### src/rtl/umem_arbiter_if.sv
// Unified-memory port bundle: request/handshake towards memory and the returned read data.
// The arbiter drives the master side, the memory (or its model) the slave side.
interface umem_arbiter_if #(
  parameter int ADDR_W = 16,
  parameter int DATA_W = 64
);
  logic              u_re;
  logic              u_we;
  logic [ADDR_W-1:0] u_addr;
  logic [DATA_W-1:0] u_wdata;
  logic              u_rdy;
  logic [DATA_W-1:0] u_rdata;

  modport master (
    output u_re,
    output u_we,
    output u_addr,
    output u_wdata,
    input  u_rdy,
    input  u_rdata
  );

  modport slave (
    input  u_re,
    input  u_we,
    input  u_addr,
    input  u_wdata,
    output u_rdy,
    output u_rdata
  );
endinterface

### src/rtl/umem_arbiter.sv
// Shares the unified-memory port between I-cache fills and D-cache evicts/fills, with a watchdog.
// Optional macro UMEM_ARB_STARVE_GUARD_EN caps consecutive D grants while I is waiting.
module umem_arbiter #(
  parameter int ADDR_W       = 16,
  parameter int DATA_W       = 64,
  parameter int TIMEOUT      = 255,
  parameter int MAX_D_STREAK = 4
) (
  input  logic              clk,
  input  logic              rst,
  input  logic              i_req,
  input  logic [ADDR_W-1:0] i_addr,
  input  logic              d_req,
  input  logic              d_wr,
  input  logic [ADDR_W-1:0] d_addr,
  input  logic [DATA_W-1:0] d_wdata,
  umem_arbiter_if.master    mem,
  output logic [DATA_W-1:0] rdata,
  output logic              i_done,
  output logic              d_done,
  output logic              busy,
  output logic              err
);

  localparam int             CNT_W       = (TIMEOUT < 2) ? 1 : $clog2(TIMEOUT + 1);
  localparam logic [CNT_W:0] TIMEOUT_CMP = (CNT_W + 1)'(TIMEOUT);

  if (TIMEOUT < 0 || MAX_D_STREAK < 0) begin : g_bad_param
    $error("umem_arbiter: TIMEOUT and MAX_D_STREAK must be non-negative");
  end

  typedef enum logic [1:0] {
    S_IDLE = 2'd0,
    S_BUSY = 2'd1,
    S_DONE = 2'd2
  } state_t;

  typedef enum logic {
    OWN_I = 1'b0,
    OWN_D = 1'b1
  } owner_t;

  state_t            state_q, state_d;
  owner_t            owner_q, owner_d;
  logic [CNT_W-1:0]  cnt_q, cnt_d;
  logic [CNT_W:0]    cnt_inc;

  logic              re_q, re_d;
  logic              we_q, we_d;
  logic [ADDR_W-1:0] addr_q, addr_d;
  logic [DATA_W-1:0] wdata_q, wdata_d;
  logic [DATA_W-1:0] rdata_d;
  logic              i_done_d, d_done_d, busy_d, err_d;

  logic              grant_i, grant_d;
  logic              finish, timed_out;
  logic              force_i;

`ifdef UMEM_ARB_STARVE_GUARD_EN
  localparam int STREAK_W = (MAX_D_STREAK < 7) ? 3 : $clog2(MAX_D_STREAK + 1);
  logic [STREAK_W-1:0] streak_q, streak_d;

  // I has waited through MAX_D_STREAK D grants: it takes the next slot.
  assign force_i = i_req && (streak_q == STREAK_W'(MAX_D_STREAK));
`else
  assign force_i = 1'b0;
`endif

  assign cnt_inc = {1'b0, cnt_q} + (CNT_W + 1)'(1);

  assign mem.u_re    = re_q;
  assign mem.u_we    = we_q;
  assign mem.u_addr  = addr_q;
  assign mem.u_wdata = wdata_q;

  // NOTE: every signal assigned in an always_comb gets a default first, so no path leaves it
  // unassigned and no latch is inferred.
  always_comb begin : next_state
    state_d   = state_q;
    grant_i   = 1'b0;
    grant_d   = 1'b0;
    finish    = 1'b0;
    timed_out = 1'b0;
    case (state_q)
      S_IDLE: begin
        if (d_req && !force_i) begin
          grant_d = 1'b1;
        end else if (i_req) begin
          grant_i = 1'b1;
        end
        if (grant_i || grant_d) begin
          state_d = S_BUSY;
        end
      end
      S_BUSY: begin
        // A response on the last allowed cycle still wins over the watchdog.
        timed_out = (TIMEOUT != 0) && !mem.u_rdy && (cnt_inc == TIMEOUT_CMP);
        finish    = mem.u_rdy || timed_out;
        if (finish) begin
          state_d = S_DONE;
        end
      end
      S_DONE:  state_d = S_IDLE;
      default: state_d = S_IDLE;
    endcase
  end

  always_comb begin : output_next
    owner_d  = owner_q;
    cnt_d    = cnt_q;
    re_d     = re_q;
    we_d     = we_q;
    addr_d   = addr_q;
    wdata_d  = wdata_q;
    rdata_d  = rdata;
    i_done_d = 1'b0;
    d_done_d = 1'b0;
    err_d    = 1'b0;
`ifdef UMEM_ARB_STARVE_GUARD_EN
    streak_d = streak_q;
`endif
    case (state_q)
      S_IDLE: begin
        if (grant_d) begin
          owner_d = OWN_D;
          cnt_d   = '0;
          re_d    = !d_wr;
          we_d    = d_wr;
          addr_d  = d_addr;
          wdata_d = d_wdata;
        end else if (grant_i) begin
          owner_d = OWN_I;
          cnt_d   = '0;
          re_d    = 1'b1;
          we_d    = 1'b0;
          addr_d  = i_addr;
          wdata_d = '0;
        end
`ifdef UMEM_ARB_STARVE_GUARD_EN
        if (!i_req || grant_i) begin
          streak_d = '0;
        end else if (grant_d) begin
          streak_d = streak_q + STREAK_W'(1);
        end
`endif
      end
      S_BUSY: begin
        cnt_d = cnt_inc[CNT_W-1:0];
        if (finish) begin
          re_d     = 1'b0;
          we_d     = 1'b0;
          i_done_d = (owner_q == OWN_I);
          d_done_d = (owner_q == OWN_D);
          err_d    = timed_out;
          if (mem.u_rdy && re_q) begin
            rdata_d = mem.u_rdata;
          end
        end
      end
      default: ;
    endcase
    busy_d = (state_d != S_IDLE);
  end

  // NOTE: sequential state uses non-blocking assignments so every register samples the values
  // of the previous cycle regardless of statement order.
  always_ff @(posedge clk) begin : state_reg
    if (rst) begin
      state_q <= S_IDLE;
      owner_q <= OWN_I;
      cnt_q   <= '0;
      re_q    <= 1'b0;
      we_q    <= 1'b0;
      addr_q  <= '0;
      wdata_q <= '0;
      rdata   <= '0;
      i_done  <= 1'b0;
      d_done  <= 1'b0;
      busy    <= 1'b0;
      err     <= 1'b0;
`ifdef UMEM_ARB_STARVE_GUARD_EN
      streak_q <= '0;
`endif
    end else begin
      state_q <= state_d;
      owner_q <= owner_d;
      cnt_q   <= cnt_d;
      re_q    <= re_d;
      we_q    <= we_d;
      addr_q  <= addr_d;
      wdata_q <= wdata_d;
      rdata   <= rdata_d;
      i_done  <= i_done_d;
      d_done  <= d_done_d;
      busy    <= busy_d;
      err     <= err_d;
`ifdef UMEM_ARB_STARVE_GUARD_EN
      streak_q <= streak_d;
`endif
    end
  end

endmodule
### src/flat_wrapper.sv
// flat-port wrapper written by rule: the top's interface ports become plain ports
module umem_arbiter_flat 
#(
  parameter int ADDR_W       = 16,
  parameter int DATA_W       = 64,
  parameter int TIMEOUT      = 255,
  parameter int MAX_D_STREAK = 4
)
  (clk, rst, i_req, i_addr, d_req, d_wr, d_addr, d_wdata, rdata, i_done, d_done, busy, err, mem_u_re, mem_u_we, mem_u_addr, mem_u_wdata, mem_u_rdy, mem_u_rdata);
  umem_arbiter_if #(.ADDR_W(ADDR_W), .DATA_W(DATA_W)) mem_i ();
  input  logic clk;
  input  logic rst;
  input  logic i_req;
  input  logic [ADDR_W-1:0] i_addr;
  input  logic d_req;
  input  logic d_wr;
  input  logic [ADDR_W-1:0] d_addr;
  input  logic [DATA_W-1:0] d_wdata;
  output logic [DATA_W-1:0] rdata;
  output logic i_done;
  output logic d_done;
  output logic busy;
  output logic err;
  output wire logic [$bits(mem_i.u_re)-1:0] mem_u_re;
  output wire logic [$bits(mem_i.u_we)-1:0] mem_u_we;
  output wire logic [$bits(mem_i.u_addr)-1:0] mem_u_addr;
  output wire logic [$bits(mem_i.u_wdata)-1:0] mem_u_wdata;
  input wire logic [$bits(mem_i.u_rdy)-1:0] mem_u_rdy;
  input wire logic [$bits(mem_i.u_rdata)-1:0] mem_u_rdata;
  assign mem_u_re = mem_i.u_re;
  assign mem_u_we = mem_i.u_we;
  assign mem_u_addr = mem_i.u_addr;
  assign mem_u_wdata = mem_i.u_wdata;
  assign mem_i.u_rdy = mem_u_rdy;
  assign mem_i.u_rdata = mem_u_rdata;
  umem_arbiter #(.ADDR_W(ADDR_W), .DATA_W(DATA_W), .TIMEOUT(TIMEOUT), .MAX_D_STREAK(MAX_D_STREAK)) u_core (.clk(clk), .rst(rst), .i_req(i_req), .i_addr(i_addr), .d_req(d_req), .d_wr(d_wr), .d_addr(d_addr), .d_wdata(d_wdata), .mem(mem_i), .rdata(rdata), .i_done(i_done), .d_done(d_done), .busy(busy), .err(err));
endmodule
### config.mk
export PLATFORM = asap7
export DESIGN_NAME = umem_arbiter_flat
export DESIGN_NICKNAME = d
export VERILOG_FILES = /design/src/rtl/umem_arbiter_if.sv /design/src/rtl/umem_arbiter.sv /design/src/flat_wrapper.sv
export SDC_FILE = /design/constraint.sdc
export NUM_CORES = 1
export LEC_CHECK = 0
export BUFFER_PORTS_ARGS = -buffer_cell BUFx2_ASAP7_75t_R
export CORE_MARGIN = 2.5
export CORE_UTILIZATION = 46
export CORNER = WC
export CTS_BUF_LIST = BUFx16f_ASAP7_75t_R
export CTS_CLUSTER_DIAMETER = 30
export DETAILED_ROUTE_END_ITERATION = 16
export GPL_TIMING_DRIVEN = 1
export PLACE_DENSITY = 0.75
export SYNTH_ARGS = -nofsm -noshare
export SYNTH_HDL_FRONTEND = slang
export SYNTH_SLANG_ARGS = --single-unit
### constraint.sdc
# times in ps, capacitances in fF
create_clock -name clk -period 545 [get_ports clk]
set_input_delay 109 -clock clk [delete_from_list [all_inputs] [get_ports clk]]
set_output_delay 109 -clock clk [all_outputs]
set_load 0.5 [all_outputs]
==> run_results.csv, run 1 <==
group,metric,value,unit
outcome,status,"finished clean",
timing,post-route-period-util,0.860,
cts,htree_levels,4,
global_routing,track_usage,0.0785,
drt,wirelength,2.84,mm
worst_setup_path,cp_max_fo,56,
layout,nets,1219,
cts,post-cts-setup-buffer-count,0,
worst_setup_path,regToRegEndpoint,"u_core.rdata[32]",
cts,root_buffer,"BUFx16f",
drt,drtIter0Drc,280,
cts,cts_tree,"done",
layout,area_growth,17.4,%
pwr,pwr_density_cell,5850,nW/um^2
floorplanning,placementRows,56,
placement,gp_congestion,0.557,
timing,period_minus_slack,469,ps
pwr,peakVddDrop,2900,uV
worst_setup_path,worstReg2RegStart,"u_core.state_q[1]",
worst_setup_path,r2r_slack,76,ps
synth,synth.cell_area,110,um^2
drt,wl_m2,896,um
floorplanning,start_util,0.473,
worst_setup_path,required,603,ps
pwr,leakage,1760,nW
worst_setup_path,crit_type,"flip-flop to flip-flop",
pwr,finalPower,0.757,mW
floorplanning,boundaryPins,316,
worst_setup_path,arrival,527,ps
timing,setup-tns-final,0,ps
cts,clockBufferDepth,2,
global_routing,grt_max_degree,66,
cts,clk_pin_slew,19,ps
worst_setup_path,start_kind,"flip-flop",
synth,ys_seq_area_frac,0.426,
timing,slew_headroom,0.244,
layout,layout-drive-gt1-share,0.523,
drt,wl_m3,1.01,mm
floorplanning,core,233,um^2
layout,seq_area,46.9,um^2
drt,drc_errors,0,
timing,skew,7.00,ps
job,drv_cap,0,
placement,port_buffers,315,
placement,detailed_place_hpwl,2.21,mm
cts,ctsResizeCount,0,
synth,synth_cell_types,26,
synth,synth_warnings,1,
synth,syn_inst,847,
drt,num_vias,7736,
synth,synth-compound-area-share,0.194,
drt,post_drt_wl_per_cell,2.41,um
floorplanning,fp.dieW,20.5,um
cts,numCtsBuffers,17,
drt,wl_m4,596,um
worst_setup_path,worstRegToRegCells,5,
timing,tightestPinTransition,242,ps
worst_setup_path,end_kind,"flip-flop",
worst_setup_path,crit_end,"u_core.rdata[32]",
drt,ant_nets,0,
synth,synth.avg_cell_area,0.130,um^2
layout,multi_input_area,38.9,um^2
global_routing,overflow,0,
synth,ys_ff_latch,161,
timing,drv_slew,0,
timing,hold_viol_final,0,
drt,drt-pass1-iter-count,4,
floorplanning,dieArea,419,um^2
global_routing,grt_pass1_vias,7167,
cts,clk_latency,83,ps
layout,antenna_cells,0,
floorplanning,die_h,20.5,um
timing,rsz0062_at_grt,"no",
synth,synth_comb_area_leader,"buffers and inverters",
synth,synth_xor_area_frac,0,
layout,num-fill-cells,1159,
synth,yosys.area_share.simple,0.159,
cts,clkSinkCount,161,
global_routing,grt_pass1_wl,4.11,mm
worst_setup_path,crit_start,"u_core.state_q[1]",
cts,cts_hold_buf,0,
synth,synth-adder-area-share,0,
synth,synth_nets,1013,
hold_path,hp-class,"primary input to flip-flop",
timing,fmax,2130,MHz
timing,setup-violations-final,0,
drt,viasPerCell,6.57,
-- registers in the layout, summed over array words and instances (netlist names), 2 cells and up --
register,cells
u_core.cnt_q,8
u_core.rdata,64
u_core.mem.u_wdata,64
u_core.mem.u_addr,16
u_core.state_q,2
-- layout make-up --
class	instances	share of cell area
clock buffers	18	0.0446
clock inverters	14	0.0243
inverters	160	0.0549
multi-input cells	385	0.301
well taps	112	0.0253
flip-flops and latches	161	0.363
repair buffers	328	0.187
-- cell usage after synthesis --
master | count | area share
OR2x2 | 21 | 0.017
BUFx6f | 63 | 0.083
OA21x2 | 4 | 0.0037
BUFx3 | 9 | 0.0071
INVx5 | 1 | 0.00093
OAI22x1 | 1 | 0.0013
OAI21x1 | 3 | 0.0032
OR4x1 | 3 | 0.0028
AO32x1 | 65 | 0.069
DFFHQNx1 | 161 | 0.43
OR4x2 | 1 | 0.0011
INVx1 | 159 | 0.063
AND2x2 | 86 | 0.068
BUFx2 | 57 | 0.038
AO21x1 | 23 | 0.018
NOR2x1 | 2 | 0.0016
AOI21x1 | 5 | 0.0053
AOI211x1 | 3 | 0.0048
NOR3x1 | 1 | 0.0015
AND4x1 | 2 | 0.0019
BUFx12f | 12 | 0.029
OA211x2 | 84 | 0.089
OR5x1 | 2 | 0.0021
OR3x1 | 8 | 0.0064
NAND2x1 | 69 | 0.055
AND3x1 | 2 | 0.0016
-- worst min-delay path by stage --
stage,startpoint,endpoint,slack (ps),cells after the start
after detailed placement,u_core.owner_q,u_core.i_done,104,1
after global placement,u_core.owner_q,u_core.i_done,103,1
after floorplan,u_core.owner_q,u_core.i_done,96,1
final,i_req,u_core.owner_q,73,3
after global routing,i_req,u_core.owner_q,70,3
after CTS,i_req,u_core.owner_q,69,3
-- kinds of logic (layout without fill, tap and decap cells) --
family,after synthesis,after routing
buffers and inverters,301,520
AO/OA/AOI/OAI,188,188
AND/OR/NAND/NOR,197,197
flip-flops,161,161
-- metrics by stage --
stage                     hold slack [ps]  setup slack [ps]  cells  area, um^2   util
after global routing                 70.1              59.1   1178         129  0.556
after floorplan                      96.0               152    847         110      -
after detailed placement              104              51.1   1146         120  0.517
after global placement                103              54.0   1146         120  0.517
after CTS                            69.5              79.6   1178         129  0.556
final                                72.5              76.1   1178         129  0.556
-- layer usage --
layer / share of wire / track usage / vias up
M7: 0 / 0 / -
M6: 0 / 0 / 0
M5: 0.12 / 0.0547 / 2
M4: 0.21 / 0.0732 / 206
M3: 0.35 / 0.118 / 642
M2: 0.32 / 0.151 / 3788
M1: - / - / 3098
-- report_power, final --
group / switching, mW / internal (mW)
registers: 0.00731 / 0.302
clock network: 0.137 / 0.192
logic: 0.0518 / 0.0654
-- placed cells by master, fill, tap and decap left out --
cell type and instances:
AND2x2 86, AND3x1 2, AND4x1 2, AO21x1 23
AO32x1 65, AOI211x1 3, AOI21x1 5, BUFx16f 18
BUFx2 320, BUFx3 4, BUFx5 1, BUFx6f 3
CKINVDCx5p33 4, CKINVDCx8 4, DFFHQNx1 161, INVx1 158
INVx2 2, INVx4 1, INVx5 1, INVx6 4
NAND2x1 69, NOR2x1 2, NOR3x1 1, OA211x2 84
OA21x2 4, OAI21x1 3, OAI22x1 1, OR2x2 21
OR3x1 8, OR4x1 3, OR4x2 1, OR5x1 2
-- worst max-delay path: stages (launching register included) --
cell and delay [ps]:
DFFHQNx1 141, INVx5 28, OR4x2 106, BUFx6f 76, NAND2x1 31, OA211x2 44
(Power assumes the default switching activity.)
==> run 2, diff against run 1 <==
--- a/config.mk
+++ b/config.mk
@@ -6,14 +6,13 @@
 export NUM_CORES = 1
 export LEC_CHECK = 0
 export BUFFER_PORTS_ARGS = -buffer_cell BUFx2_ASAP7_75t_R
-export CORE_MARGIN = 2.5
 export CORE_UTILIZATION = 46
 export CORNER = WC
 export CTS_BUF_LIST = BUFx16f_ASAP7_75t_R
 export CTS_CLUSTER_DIAMETER = 30
 export DETAILED_ROUTE_END_ITERATION = 16
 export GPL_TIMING_DRIVEN = 1
-export PLACE_DENSITY = 0.75
+export PLACE_DENSITY = 0.78
 export SYNTH_ARGS = -nofsm -noshare
 export SYNTH_HDL_FRONTEND = slang
 export SYNTH_SLANG_ARGS = --single-unit
==> constraint.sdc (replaced) <==
# times in ps, capacitances in fF
create_clock -name clk -period 375 [get_ports clk]
set_input_delay 75 -clock clk [delete_from_list [all_inputs] [get_ports clk]]
set_output_delay 75 -clock clk [all_outputs]
set_load 0.5 [all_outputs]
==> run_results.csv, run 2 (synthesized netlist as in run 1, its figures left out) <==
group,metric,value,unit
worst_setup_path,crit_path_max_incr_delay,103,ps
cts,numCtsBuffers,17,
global_routing,grt_max_degree,65,
drt,viasPerCell,6.54,
cts,ctsResizeCount,0,
placement,detailed_place_hpwl,1.76,mm
cts,clockBufferDepth,2,
layout,multi_input_area,39.0,um^2
layout,nets,1243,
cts,clkSinkCount,161,
placement,postPlaceCellArea,123,um^2
floorplanning,boundaryPins,316,
pwr,finalPower,1.09,mW
timing,setup-violations-final,0,
floorplanning,die_h,17.5,um
layout,fin_util,0.555,
cts,root_buffer,"BUFx16f",
global_routing,overflow,0,
timing,tightestPinTransition,125,ps
job,drv_cap,0,
floorplanning,core,238,um^2
timing,rsz0062_at_grt,"no",
cts,cts_tree,"done",
worst_setup_path,slowest_stage,"DFFHQNx1",
timing,fmax,2700,MHz
timing,setup_ws,5.29,ps
global_routing,track_usage,0.0911,
floorplanning,placementRows,57,
placement,gp_congestion,0.546,
placement,place_ws,2.48,ps
cts,clk_pin_slew,18,ps
layout,antenna_cells,0,
drt,post_drt_wl_per_cell,1.95,um
drt,drc_errors,0,
pwr,peakVddDrop,4000,uV
floorplanning,dieArea,305,um^2
drt,drtIter0Drc,234,
timing,hold_viol_final,0,
drt,num_vias,7876,
floorplanning,fp.dieW,17.5,um
worst_setup_path,arrival,442,ps
drt,wirelength,2.35,mm
layout,layout-drive-gt1-share,0.536,
timing,skew,6.33,ps
global_routing,grt_pass1_wl,3.63,mm
timing,setup-tns-final,0,ps
timing,drv_slew,0,
layout,num-fill-cells,1187,
worst_setup_path,required,448,ps
drt,drt-pass1-iter-count,4,
pwr,pwr_density_cell,8300,nW/um^2
timing,slew_headroom,0.609,
worst_setup_path,cp_cell_sequence,"BUFx3, OA211x2, BUFx6f, OR2x2, OA211x2",
layout,stdcell_count,1204,
placement,port_buffers,315,
timing,period_minus_slack,370,ps
hold_path,hp-class,"primary input to flip-flop",
worst_setup_path,crit_family,"compound AO/OA/AOI/OAI gates",
timing,holdWs,41.7,ps
worst_setup_path,end_kind,"flip-flop",
outcome,status,"finished clean",
drt,ant_nets,0,
floorplanning,start_util,0.463,
worst_setup_path,r2r_slack,5,ps
timing,post-route-period-util,0.986,
global_routing,grt_pass1_vias,7411,
layout,final_cell_mix,"BUFx2 (328), DFFHQNx1 (161), INVx1 (158)",
worst_setup_path,start_kind,"flip-flop",
worst_setup_path,critPathBufInv,2,
layout,area_growth,19.7,%
cts,htree_levels,4,
layout,postLayoutCellArea,132,um^2
worst_setup_path,cpMostUsedCell,"OA211x2",
cts,clk_latency,81,ps
placement,dp_cells,1171,
worst_setup_path,crit_type,"flip-flop to flip-flop",
worst_setup_path,cp_max_fo,16,
layout,seq_area,46.9,um^2
layout,mostFrequentLayoutCell,"BUFx2",
pwr,leakage,1820,nW
-- run 2: changes by cell type in the layout (fill, tap and decap cells not counted) --
| cell | delta |
|---|---|
| INVx3 | +2 |
| BUFx3 | +3 |
| CKINVDCx8 | -4 |
| NAND2x2 | +2 |
| NAND2x1 | -2 |
| BUFx2 | +8 |
| CKINVDCx6p67 | +2 |
| BUFx6f | +13 |
| INVx6 | -1 |
| INVx5 | +1 |
-- run 2: metal layers --
| metal | vias up | global-route usage | routed length [um] |
|---|---|---|---|
| M5 | 0 | 0.0399 | 163 |
| M7 | - | 0 | 0 |
| M1 | 3146 | - | - |
| M3 | 611 | 0.154 | 969 |
| M4 | 181 | 0.0583 | 384 |
| M6 | 0 | 0 | 0 |
| M2 | 3938 | 0.202 | 830 |
-- run 2: timing repair --
item                                    4_1_cts  5_1_grt
endpoints found under the setup margin        8        0
hold buffers                                  0        0
setup buffers                                 1        0
-- run 2: worst paths after layout --
path	cells past startpoint	start	to
setup / recovery	5	u_core.state_q[1]	u_core.mem.u_addr[10]
hold / removal	3	i_req	u_core.owner_q
setup reg to reg	5	u_core.state_q[1]	u_core.mem.u_addr[10]
hold reg to reg	1	u_core.owner_q	u_core.i_done
-- run 2: where the power goes --
part | internal [mW] | leakage, nW | switching [mW] | total (mW)
clock | 0.276 | 151 | 0.192 | 0.467
combinational | 0.0997 | 1250 | 0.0756 | 0.177
sequential | 0.440 | 425 | 0.0102 | 0.450
-- run 2: tightest hold or removal path: cells and delay by family --
kind | cells | cell delay (ps)
AO/OA/AOI/OAI | 2 | 42
buffers and inverters | 1 | 24
-- run 2: layout make-up --
cell class	instances	share of cell area
Tap cell	114	0.0252
Clock buffer	18	0.0438
Clock inverter	14	0.0205
Multi-Input combinational cell	385	0.296
Timing Repair Buffer	352	0.205
Inverter	160	0.0539
Sequential cell	161	0.356
